===== src/rtl/vin_pack.sv =====
// Packs nine 27-bit pixels into one 256-bit DDR3 write. Command and data
// strobes are retired independently before the next word is filled.
module vin_pack #(
  parameter int ADDR_WIDTH  = 29,
  parameter int FRAME_WORDS = 230400
) (
  input  logic                  clk_i,
  input  logic                  rst_i,
  input  logic                  vin_val_i,
  input  logic [26:0]           vin_data_i,
  output logic                  vin_rdy_o,
  output logic [ADDR_WIDTH-1:0] app_addr_o,
  output logic [2:0]            app_cmd_o,
  output logic                  app_en_o,
  input  logic                  app_rdy_i,
  output logic [255:0]          app_wdf_data_o,
  output logic                  app_wdf_wren_o,
  output logic                  app_wdf_end_o,
  input  logic                  app_wdf_rdy_i,
  output logic                  frame_done_o
);

  localparam int SLOTS = 9;
  localparam int WCW   = (FRAME_WORDS > 1) ? $clog2(FRAME_WORDS) : 1;

  typedef enum logic {FILL, ISSUE} state_t;

  state_t                  state_reg, state_next;
  logic [3:0]              fill_cnt_reg, fill_cnt_next;
  logic [WCW-1:0]          word_cnt_reg, word_cnt_next;
  logic [ADDR_WIDTH-1:0]   addr_reg, addr_next;
  logic                    en_reg, en_next;
  logic                    wren_reg, wren_next;
  logic                    frame_done_reg, frame_done_next;
  logic                    live_reg;
  logic [26:0]             slot_reg [SLOTS];

  logic accept;
  logic sof;
  logic cmd_done;
  logic data_done;
  logic last_word;

  assign accept    = vin_val_i && vin_rdy_o;
  assign sof       = vin_data_i[26];
  assign cmd_done  = !en_reg || app_rdy_i;
  assign data_done = !wren_reg || app_wdf_rdy_i;
  assign last_word = (word_cnt_reg == WCW'(FRAME_WORDS - 1));

  // live_reg keeps vin_rdy_o low during reset and rises on the first edge after it.
  always_ff @(posedge clk_i or posedge rst_i) begin
    if (rst_i) live_reg <= 1'b0;
    else       live_reg <= 1'b1;
  end

  always_ff @(posedge clk_i or posedge rst_i) begin
    if (rst_i) begin
      state_reg      <= FILL;
      fill_cnt_reg   <= '0;
      word_cnt_reg   <= '0;
      addr_reg       <= '0;
      en_reg         <= 1'b0;
      wren_reg       <= 1'b0;
      frame_done_reg <= 1'b0;
    end else begin
      state_reg      <= state_next;
      fill_cnt_reg   <= fill_cnt_next;
      word_cnt_reg   <= word_cnt_next;
      addr_reg       <= addr_next;
      en_reg         <= en_next;
      wren_reg       <= wren_next;
      frame_done_reg <= frame_done_next;
    end
  end

  always_comb begin
    state_next      = state_reg;
    fill_cnt_next   = fill_cnt_reg;
    word_cnt_next   = word_cnt_reg;
    addr_next       = addr_reg;
    en_next         = en_reg;
    wren_next       = wren_reg;
    frame_done_next = 1'b0;
    case (state_reg)
      FILL: begin
        if (accept) begin
          if (sof) begin
            // A start-of-frame pixel restarts both the word and the frame.
            fill_cnt_next = 4'd1;
            addr_next     = '0;
            word_cnt_next = '0;
          end else begin
            fill_cnt_next = fill_cnt_reg + 4'd1;
            if (fill_cnt_reg == 4'(SLOTS - 1)) begin
              state_next = ISSUE;
              en_next    = 1'b1;
              wren_next  = 1'b1;
            end
          end
        end
      end
      ISSUE: begin
        if (app_rdy_i)     en_next   = 1'b0;
        if (app_wdf_rdy_i) wren_next = 1'b0;
        if (cmd_done && data_done) begin
          state_next    = FILL;
          fill_cnt_next = '0;
          en_next       = 1'b0;
          wren_next     = 1'b0;
          if (last_word) begin
            addr_next       = '0;
            word_cnt_next   = '0;
            frame_done_next = 1'b1;
          end else begin
            addr_next     = addr_reg + ADDR_WIDTH'(8);
            word_cnt_next = word_cnt_reg + WCW'(1);
          end
        end
      end
      default: state_next = FILL;
    endcase
  end

  // Slots are only written in FILL, so the packed word is frozen during ISSUE.
  generate
    for (genvar gi = 0; gi < SLOTS; gi++) begin : g_slot
      logic slot_we;
      assign slot_we = accept && (sof ? (gi == 0) : (fill_cnt_reg == 4'(gi)));

      always_ff @(posedge clk_i or posedge rst_i) begin
        if (rst_i)        slot_reg[gi] <= '0;
        else if (slot_we) slot_reg[gi] <= vin_data_i;
      end

      assign app_wdf_data_o[27*gi +: 27] = slot_reg[gi];
    end
  endgenerate

  assign app_wdf_data_o[255:243] = '0;
  assign vin_rdy_o      = live_reg && (state_reg == FILL);
  assign app_addr_o     = addr_reg;
  assign app_cmd_o      = 3'b000;
  assign app_en_o       = en_reg;
  assign app_wdf_wren_o = wren_reg;
  assign app_wdf_end_o  = wren_reg;
  assign frame_done_o   = frame_done_reg;

endmodule


===== config.mk =====
export PLATFORM = asap7
export DESIGN_NAME = vin_pack
export DESIGN_NICKNAME = d
export VERILOG_FILES = /design/src/rtl/vin_pack.sv
export SDC_FILE = /design/constraint.sdc
export NUM_CORES = 1
export LEC_CHECK = 0
export BUFFER_PORTS_ARGS = -buffer_cell BUFx2_ASAP7_75t_R
export CORE_MARGIN = 1.2
export CORE_UTILIZATION = 50
export CORNER = WC
export CTS_BUF_LIST = BUFx16f_ASAP7_75t_R
export DETAILED_ROUTE_END_ITERATION = 6
export PLACE_DENSITY = 0.75
export RECOVER_POWER = 50
export SYNTH_ARGS = -nofsm -noshare
export SYNTH_HDL_FRONTEND = slang
export SYNTH_SLANG_ARGS = --single-unit

===== constraint.sdc =====
# times in ps, capacitances in fF
create_clock -name clk_i -period 1630 [get_ports clk_i]
set_input_delay 81.5 -clock clk_i [delete_from_list [all_inputs] [get_ports clk_i]]
set_output_delay 81.5 -clock clk_i [all_outputs]
set_load 2 [all_outputs]

# [Word level (Yosys, flattened, before mapping)]
# Index checks and enable logic that the tools add are counted.
[totals] output_inout_bits=293 n_memories=0 latch_bits=0 ramBits=0 regBits=299 mem_bits_ro=0 input_bits=32
[op_classes] magnitude_cmp=0 n_mux=40 add_sub_neg=3 n_shift=0 div_mod_pow=0 bitwise=1 n_reduce_logical=21 n_eq_ne=16 n_mul=0
[ops] operator="$mux 29" count=4
[ops] operator="$mux 18" count=4
[ops] operator="$pmux 29 s2" count=1
[ops] operator="$pmux 18 s2" count=1
[ops] operator="$add 29x4->29 const B" count=1
[ops] operator="$mux 1" count=23
[ops] operator="$add 18x1->18 const B" count=1
[ops] operator="$eq 18x18->1 const B" count=1
[ops] operator="$eq 4x3->1 const B" count=4
[ops] operator="$logic_and 1x1->1" count=12
[ops] operator="$mux 4" count=3
[ops] operator="$eq 4x2->1 const B" count=2
[ops] operator="$ne 2x2->1 const B" count=4
[ops] operator="$pmux 4 s2" count=1
[ops] operator="$reduce_and 4->1" count=2
[ops] operator="$ne 3x2->1 const B" count=2
[ops] operator="$pmux 1 s2" count=3
[ops] operator="$add 4x1->4 const B" count=1
[ops] operator="$eq 4x1->1 const B" count=1
[ops] operator="$eq 4x4->1 const B" count=1
[ops] operator="$logic_not 4->1" count=1
[ops] operator="$reduce_and 3->1" count=1
[ops] operator="$logic_not 1->1" count=2
[ops] operator="$logic_or 1x1->1" count=2
[ops] operator="other kinds (3)" count=3

# [Longest topological paths before layout]
# Gate-level depths: netlist of run 1.
[logic_depth] depth_word=5 ltp_mapped=9

# [Worst setup path after synthesis of run 1]
# No wires, ideal clock.
[synth_timing] path_kind="flip-flop to flip-flop" start="reg addr_reg[10], in the netlist app_addr_o[10]" end="reg addr_reg[16], in the netlist app_addr_o[16]" stages_incl_launch_ff=8 period_less_slack_ps=445.0 arrival_ps=411.7 n_path_buf=2 setup_time_ps=33.3 path_slack_ps=1185.0 cell_sequence="DFFASRHQNx1 -> OR5x1 -> OR3x1 -> AO21x1 -> BUFx3 -> OAI21x1 -> OA211x2 -> BUFx2"
[synth_via] elab_chain_cells=4
[synth_rtl] item="from (decl)" line_no="31" text="logic [ADDR_WIDTH-1:0] addr_reg, addr_next;"
[synth_rtl] item="from (signal assigned)" line_no="69" text="addr_reg <= addr_next;"
[synth_rtl] item="$add 29x4->29" line_no="115" text="addr_next = addr_reg + ADDR_WIDTH'(8);"
[synth_rtl] item="$mux 29" line_no="110" text="if (last_word) begin"
[synth_rtl] item="$mux 29" line_no="105" text="if (cmd_done && data_done) begin"
[synth_rtl] item="$pmux 29 s2" line_no="84" text="case (state_reg)"
# No other way between the ends. The select of a mux whose other input is x is not followed.
# A chain may end at the register's enable or synchronous reset.

==> impl_metrics.env, run 1 <==
export IMPL_use_m3_pct=21.3
export IMPL_ys_types=34
export IMPL_clock_sink_count=296
export IMPL_dieArea_sq_um=509
export IMPL_comb_power_share_pct=35.8
export IMPL_synthTopCellsByCount="296 x DFFASRHQNx1, 286 x INVx1, 215 x NAND2x1, 214 x OA21x2, 77 x BUFx2"
export IMPL_clk_path_buf_depth=3
export IMPL_firstDrtPassIters=4
export IMPL_hold_path_class="in -> reg"
export IMPL_p_seq_share_pct=44.1
export IMPL_rows=74
export IMPL_synth_top_area_share_pct=55.3
export IMPL_fin_tns_setup_ps=0
export IMPL_hold_viol=0
export IMPL_swShare_pct=33.7
export IMPL_ir_drop_uv=1130
export IMPL_insertion_delay_ps=99
export IMPL_worst_setup_path_type="in -> async"
export IMPL_vias=14092
export IMPL_grt_pass1_wl_microns=7050
export IMPL_switchingPower_uw=202
export IMPL_wl_per_cell_microns=2.21
export IMPL_cts_max_level=1
export IMPL_clock_skew_final_ps=9.19
export IMPL_die_h_microns=22.6
export IMPL_gp_congestion=0.573
export IMPL_final_max_slew_viol_count=197
export IMPL_holdWs_ps=19.2
export IMPL_clock_power_share_pct=20.1
export IMPL_internal_power_uw=395
export IMPL_synth_main_ff_cell="DFFASRHQNx1"
export IMPL_synth_async_reset_ratio_pct=100
export IMPL_power_leakage_uw=2.32
export IMPL_max_slew_margin_rel_pct=-181
export IMPL_io_buffers=305
export IMPL_wl_microns=4640
export IMPL_violations="max-capacitance violations, max-slew violations"
export IMPL_layout_nets=1970
export IMPL_cts_buffers=17
export IMPL_crit_required_ps=1751
export IMPL_p_per_area_nw_per_um2=2490
export IMPL_cp_start_kind="primary input"
export IMPL_synth_seq_cells=296
export IMPL_final_min_clock_period_ps=918
export IMPL_die_width_microns=22.6
export IMPL_syn_area_per_cell_sq_um=0.145
export IMPL_layout_drive_gt1_share_pct=31.8
export IMPL_seq_area_frac_synth_pct=55.3
export IMPL_post_cts_setup_buffer_count=0
export IMPL_antenna_left=0
export IMPL_crit_path_max_fanout=75
export IMPL_period_share_pct=56.3
export IMPL_clkSlewWorstSetupHoldPaths_ps=23
export IMPL_dpl_cell_area_sq_um=234
export IMPL_track_usage_pct=10.7
export IMPL_place_inst=2065
export IMPL_final_cells=2097
export IMPL_vias_per_cell=6.72
export IMPL_drt_iter0_markers=328
export IMPL_syn_inst=1404
export IMPL_busiest_layer="M2"
export IMPL_synth_most_common_cell="DFFASRHQNx1"
export IMPL_start_util_pct=50.6
export IMPL_ctsResizeCount=0
export IMPL_antenna_cells=0
export IMPL_first_global_vias=12740
export IMPL_post_dp_hpwl_microns=3280
export IMPL_syn_area_sq_um=203
export IMPL_m4_usage_pct=3.64
export IMPL_root_buffer="BUFx16f"
export IMPL_status="finished, violations left"
export IMPL_synth_area_leaders="DFFASRHQNx1 55%, OA21x2 11%, NAND2x1 9.3%, INVx1 6.2%, BUFx2 2.8%"
export IMPL_worstPathArrival_ps=1039
export IMPL_area_growth_pct=18.6
export IMPL_drc=0
export IMPL_final_area_sq_um=241
export IMPL_setup_viol=0
export IMPL_use_m2_pct=25.2
export IMPL_grt_overflow=0
export IMPL_coreArea_sq_um=401
export IMPL_ys_warn_count=1
export IMPL_cts_tree="done"
export IMPL_max_freq_mhz=1090
export IMPL_grt_max_degree=76
export IMPL_hold_buffers=2
export IMPL_largest_register_ffs=243
export IMPL_grt_setup_unrepaired="false"
export IMPL_maxCapViolCount=1
export IMPL_io_pins=325
export IMPL_critPathCaptureType="asynchronous set/reset pin"
export IMPL_yosysTopAreaCell="DFFASRHQNx1"
export IMPL_tightest_slew_ps=898
==> critical path, stage by stage <==
cell and delay (ps):
BUFx2 23, INVx1 360, BUFx2 314, BUFx5 177
==> layout by cell type, fill, tap and decap left out, types with 11 or more instances in the layout <==
master,Yosys,layout
BUFx16f,0,17
AND4x1,11,11
DFFASRHQNx1,296,296
OR3x1,23,23
OR4x1,22,22
NOR2x1,44,44
AND3x1,17,17
TIEHIx1,1,297
OAI21x1,23,23
TIELOx1,1,19
BUFx2,77,315
OA21x2,214,214
AND2x2,25,25
AO21x1,55,55
NAND2x1,215,215
INVx1,286,287
==> worst paths after layout <==
path | slack, ps | to | startpoint | cells after the start
max | 712 | app_wdf_data_o[89] | rst_i | 4
min | 19 | app_en_o | app_rdy_i | 3
max reg2reg | 1014 | app_wdf_data_o[225] | state_reg | 6
min reg2reg | 83 | app_wdf_data_o[26] | app_wdf_data_o[26] | 1
max in group clk_i | 1014 | app_wdf_data_o[225] | state_reg | 6
min in group asynchronous | 222 | app_addr_o[13] | rst_i | 2
==> cell families after synthesis <==
group	after synthesis	share of synthesized area, %
AOI/OAI and AO/OA	310	15.7
xor gates and xnor gates	11	0.869
buffers and inverters	409	11.5
DFF	296	55.3
other	2	0.0431
and+or+nand+nor	376	16.6
==> power by group through the flow <==
stage	Combinational (uW)	Sequential (uW)	Clock, uW
final	214	264	120
after global routing	226	267	126
after CTS	216	263	121
after detailed placement	216	265	0
after global placement	213	265	0
after floorplan	148	264	0
==> metal layers <==
layer	share of wire, %	wire (microns)
M5	3.4	160
M2	35	1620
M3	48	2240
M6	0.13	6
M4	13	615
M7	0	0
==> stage by stage <==
| stage | power [uW] | worst slack, ps | util [%] |
|---|---|---|---|
| 2_1_floorplan | 412 | 106 | - |
| 3_3_place_gp | 479 | 1051 | 58.4 |
| 3_5_place_dp | 481 | 1034 | 58.4 |
| 4_1_cts | 601 | 1028 | 60.0 |
| 5_1_grt | 619 | 655 | 60.0 |
| 6_report | 599 | 712 | 60.0 |
==> cell type report <==
class	instances	area, sq um
clock buffer	17	5.45
clock inverter	13	1.09
fill	2120	161
inverter	287	12.6
multi-input combinational	697	67.5
sequential	296	112
tap	148	4.32
tie	316	13.8
timing repair buffer	323	23.8
(Power assumes the default switching activity.)
==> inputs of run 2 (changes only) <==
--- a/config.mk
+++ b/config.mk
@@ -11,7 +11,7 @@
 export CORNER = WC
 export CTS_BUF_LIST = BUFx16f_ASAP7_75t_R
 export DETAILED_ROUTE_END_ITERATION = 6
-export PLACE_DENSITY = 0.75
+export PLACE_DENSITY = 0.78
 export RECOVER_POWER = 50
 export SYNTH_ARGS = -nofsm -noshare
 export SYNTH_HDL_FRONTEND = slang
==> constraint.sdc (replaced) <==
# times in ps, capacitances in fF
create_clock -name clk_i -period 815 [get_ports clk_i]
set_input_delay 40.75 -clock clk_i [delete_from_list [all_inputs] [get_ports clk_i]]
set_output_delay 40.75 -clock clk_i [all_outputs]
set_load 2 [all_outputs]
==> impl_metrics.env, run 2 (synthesis results as in run 1) <==
export IMPL_vias_per_cell=6.76
export IMPL_setup_viol=0
export IMPL_mostFrequentLayoutCells="348 x BUFx2, 297 x TIEHIx1, 296 x DFFASRHQNx1, 286 x INVx1, 215 x NAND2x1"
export IMPL_firstDrtPassIters=4
export IMPL_dieArea_sq_um=509
export IMPL_period_share_pct=75.1
export IMPL_clock_sink_count=296
export IMPL_p_per_area_nw_per_um2=4950
export IMPL_first_global_vias=13105
export IMPL_cts_tree="done"
export IMPL_wl_microns=4790
export IMPL_root_buffer="BUFx16f"
export IMPL_hold_path_class="in -> reg"
export IMPL_antenna_left=0
export IMPL_worstPathArrival_ps=675
export IMPL_grt_overflow=0
export IMPL_final_max_slew_viol_count=163
export IMPL_clock_skew_final_ps=8.64
export IMPL_min_to="app_wdf_data_o[25]"
export IMPL_power_leakage_uw=2.36
export IMPL_critPathBufInv=2
export IMPL_finalPower_uw=1210
export IMPL_path_cells="INVx3 > OR3x1 > OR4x1 > BUFx3 > NAND2x1 > OA21x2"
export IMPL_area_growth_pct=19.9
export IMPL_critPathCaptureType="flip-flop"
export IMPL_cp_top_family="simple AND/OR/NAND/NOR gates"
export IMPL_cts_buffers=18
export IMPL_preCtsSetupSlack_ps=221
export IMPL_grt_max_degree=101
export IMPL_max_stage_delay_ps=140
export IMPL_start_util_pct=50.6
export IMPL_layout_nets=2004
export IMPL_post_dp_hpwl_microns=3390
export IMPL_largest_register_ffs=243
export IMPL_crit_required_ps=878
export IMPL_fin_tns_setup_ps=0
export IMPL_coreArea_sq_um=401
export IMPL_drt_iter0_markers=315
export IMPL_antenna_cells=0
export IMPL_fin_ws_ps=203
export IMPL_wl_per_cell_microns=2.25
export IMPL_vias=14399
export IMPL_rows=74
export IMPL_worstReg2RegStart="state_reg"
export IMPL_r2r_slack_ps=203
export IMPL_ctsResizeCount=0
export IMPL_r2r_worst_path_cells=6
export IMPL_final_area_sq_um=243
export IMPL_grt_pass1_wl_microns=7250
export IMPL_io_buffers=305
export IMPL_worst_setup_path_type="reg -> reg"
export IMPL_min_from="vin_data_i[25]"
export IMPL_hold_depth=2
export IMPL_drc=0
export IMPL_tightest_slew_ps=677
export IMPL_maxCapViolCount=0
export IMPL_max_slew_margin_rel_pct=-112
export IMPL_fillCellCount=2098
export IMPL_crit_path_max_fanout=45
export IMPL_clkSlewWorstSetupHoldPaths_ps=24
export IMPL_final_min_clock_period_ps=612
export IMPL_track_usage_pct=11.0
export IMPL_dpl_cell_area_sq_um=234
export IMPL_io_pins=325
export IMPL_startpoint="state_reg"
export IMPL_slowest_stage="DFFASRHQNx1"
export IMPL_cp_start_kind="flip-flop"
export IMPL_r2r_end="app_wdf_data_o[140]"
export IMPL_die_width_microns=22.6
export IMPL_violations="max-slew violations"
export IMPL_layout_drive_gt1_share_pct=33.0
export IMPL_hold_viol=0
export IMPL_clk_path_buf_depth=3
export IMPL_final_common_cell="BUFx2"
export IMPL_status="finished, violations left"
export IMPL_max_freq_mhz=1630
export IMPL_ir_drop_uv=2710
export IMPL_insertion_delay_ps=97
export IMPL_die_h_microns=22.6
export IMPL_gp_congestion=0.559
export IMPL_cts_max_level=1
export IMPL_grt_setup_unrepaired="false"
[run 2: changes by cell type in the layout (fill, tap and decap cells not counted), sizes merged]
cell	previous run	this run
INV	300	299
BUF	340	375
[run 2: repair_timing]
action                                 4_1_cts  5_1_grt
hold buffers                                31        0
endpoints found under the hold margin      274        0
setup buffers                                0        0
[run 2: worst max path at each step]
stage                          end  depth (start not counted)
2_1_floorplan       app_addr_o[10]                          1
3_3_place_gp    app_wdf_data_o[96]                          6
3_5_place_dp   app_wdf_data_o[160]                          6
4_1_cts        app_wdf_data_o[152]                          6
5_1_grt        app_wdf_data_o[136]                          6
6_report       app_wdf_data_o[140]                          6
[run 2: cell type report]
cell class | count | area (sq um) | area share (%)
Sequential cell | 296 | 112 | 46.1
Multi-Input combinational cell | 697 | 67.5 | 27.7
Timing Repair Buffer | 356 | 26.1 | 10.7
Tie cell | 316 | 13.8 | 5.68
Inverter | 287 | 12.7 | 5.20
Clock buffer | 19 | 6.09 | 2.50
Tap cell | 148 | 4.32 | 1.77
Clock inverter | 12 | 0.744 | 0.305
[run 2: power breakdown]
group | switching [uW] | total, uW | internal, uW
logic | 208 | 431 | 221
registers | 75.7 | 528 | 452
clock network | 117 | 246 | 129
total | 401 | 1210 | 802
[run 2: worst reg2reg max path: cells and delay by family, from the launching register on]
kind	cells	stage delay (ps)
flip-flops	1	140
buffers and inverters	2	139
AND/OR/NAND/NOR	3	260
AO/OA/AOI/OAI	1	39
[run 2: metrics by stage]
step / utilization [%] / instances / hold WS, ps
floorplan: - / 1718 / 32.8
global placement: 58.4 / 2069 / 61.7
detailed placement: 58.4 / 2069 / 62.0
CTS: 60.7 / 2131 / 0.0600
global route: 60.7 / 2131 / 1.36
finish: 60.7 / 2131 / 3.54
[run 2: layer usage]
layer	wire (microns)	share of wire [%]	track usage, %	vias to the layer above
M3	2420	50	23.1	1054
M2	1630	34	24.6	8053
M6	0	0	0	0
M7	0	0	0	-
M1	-	-	-	5092
M4	570	12	3.65	200
M5	167	3.5	2.53	0
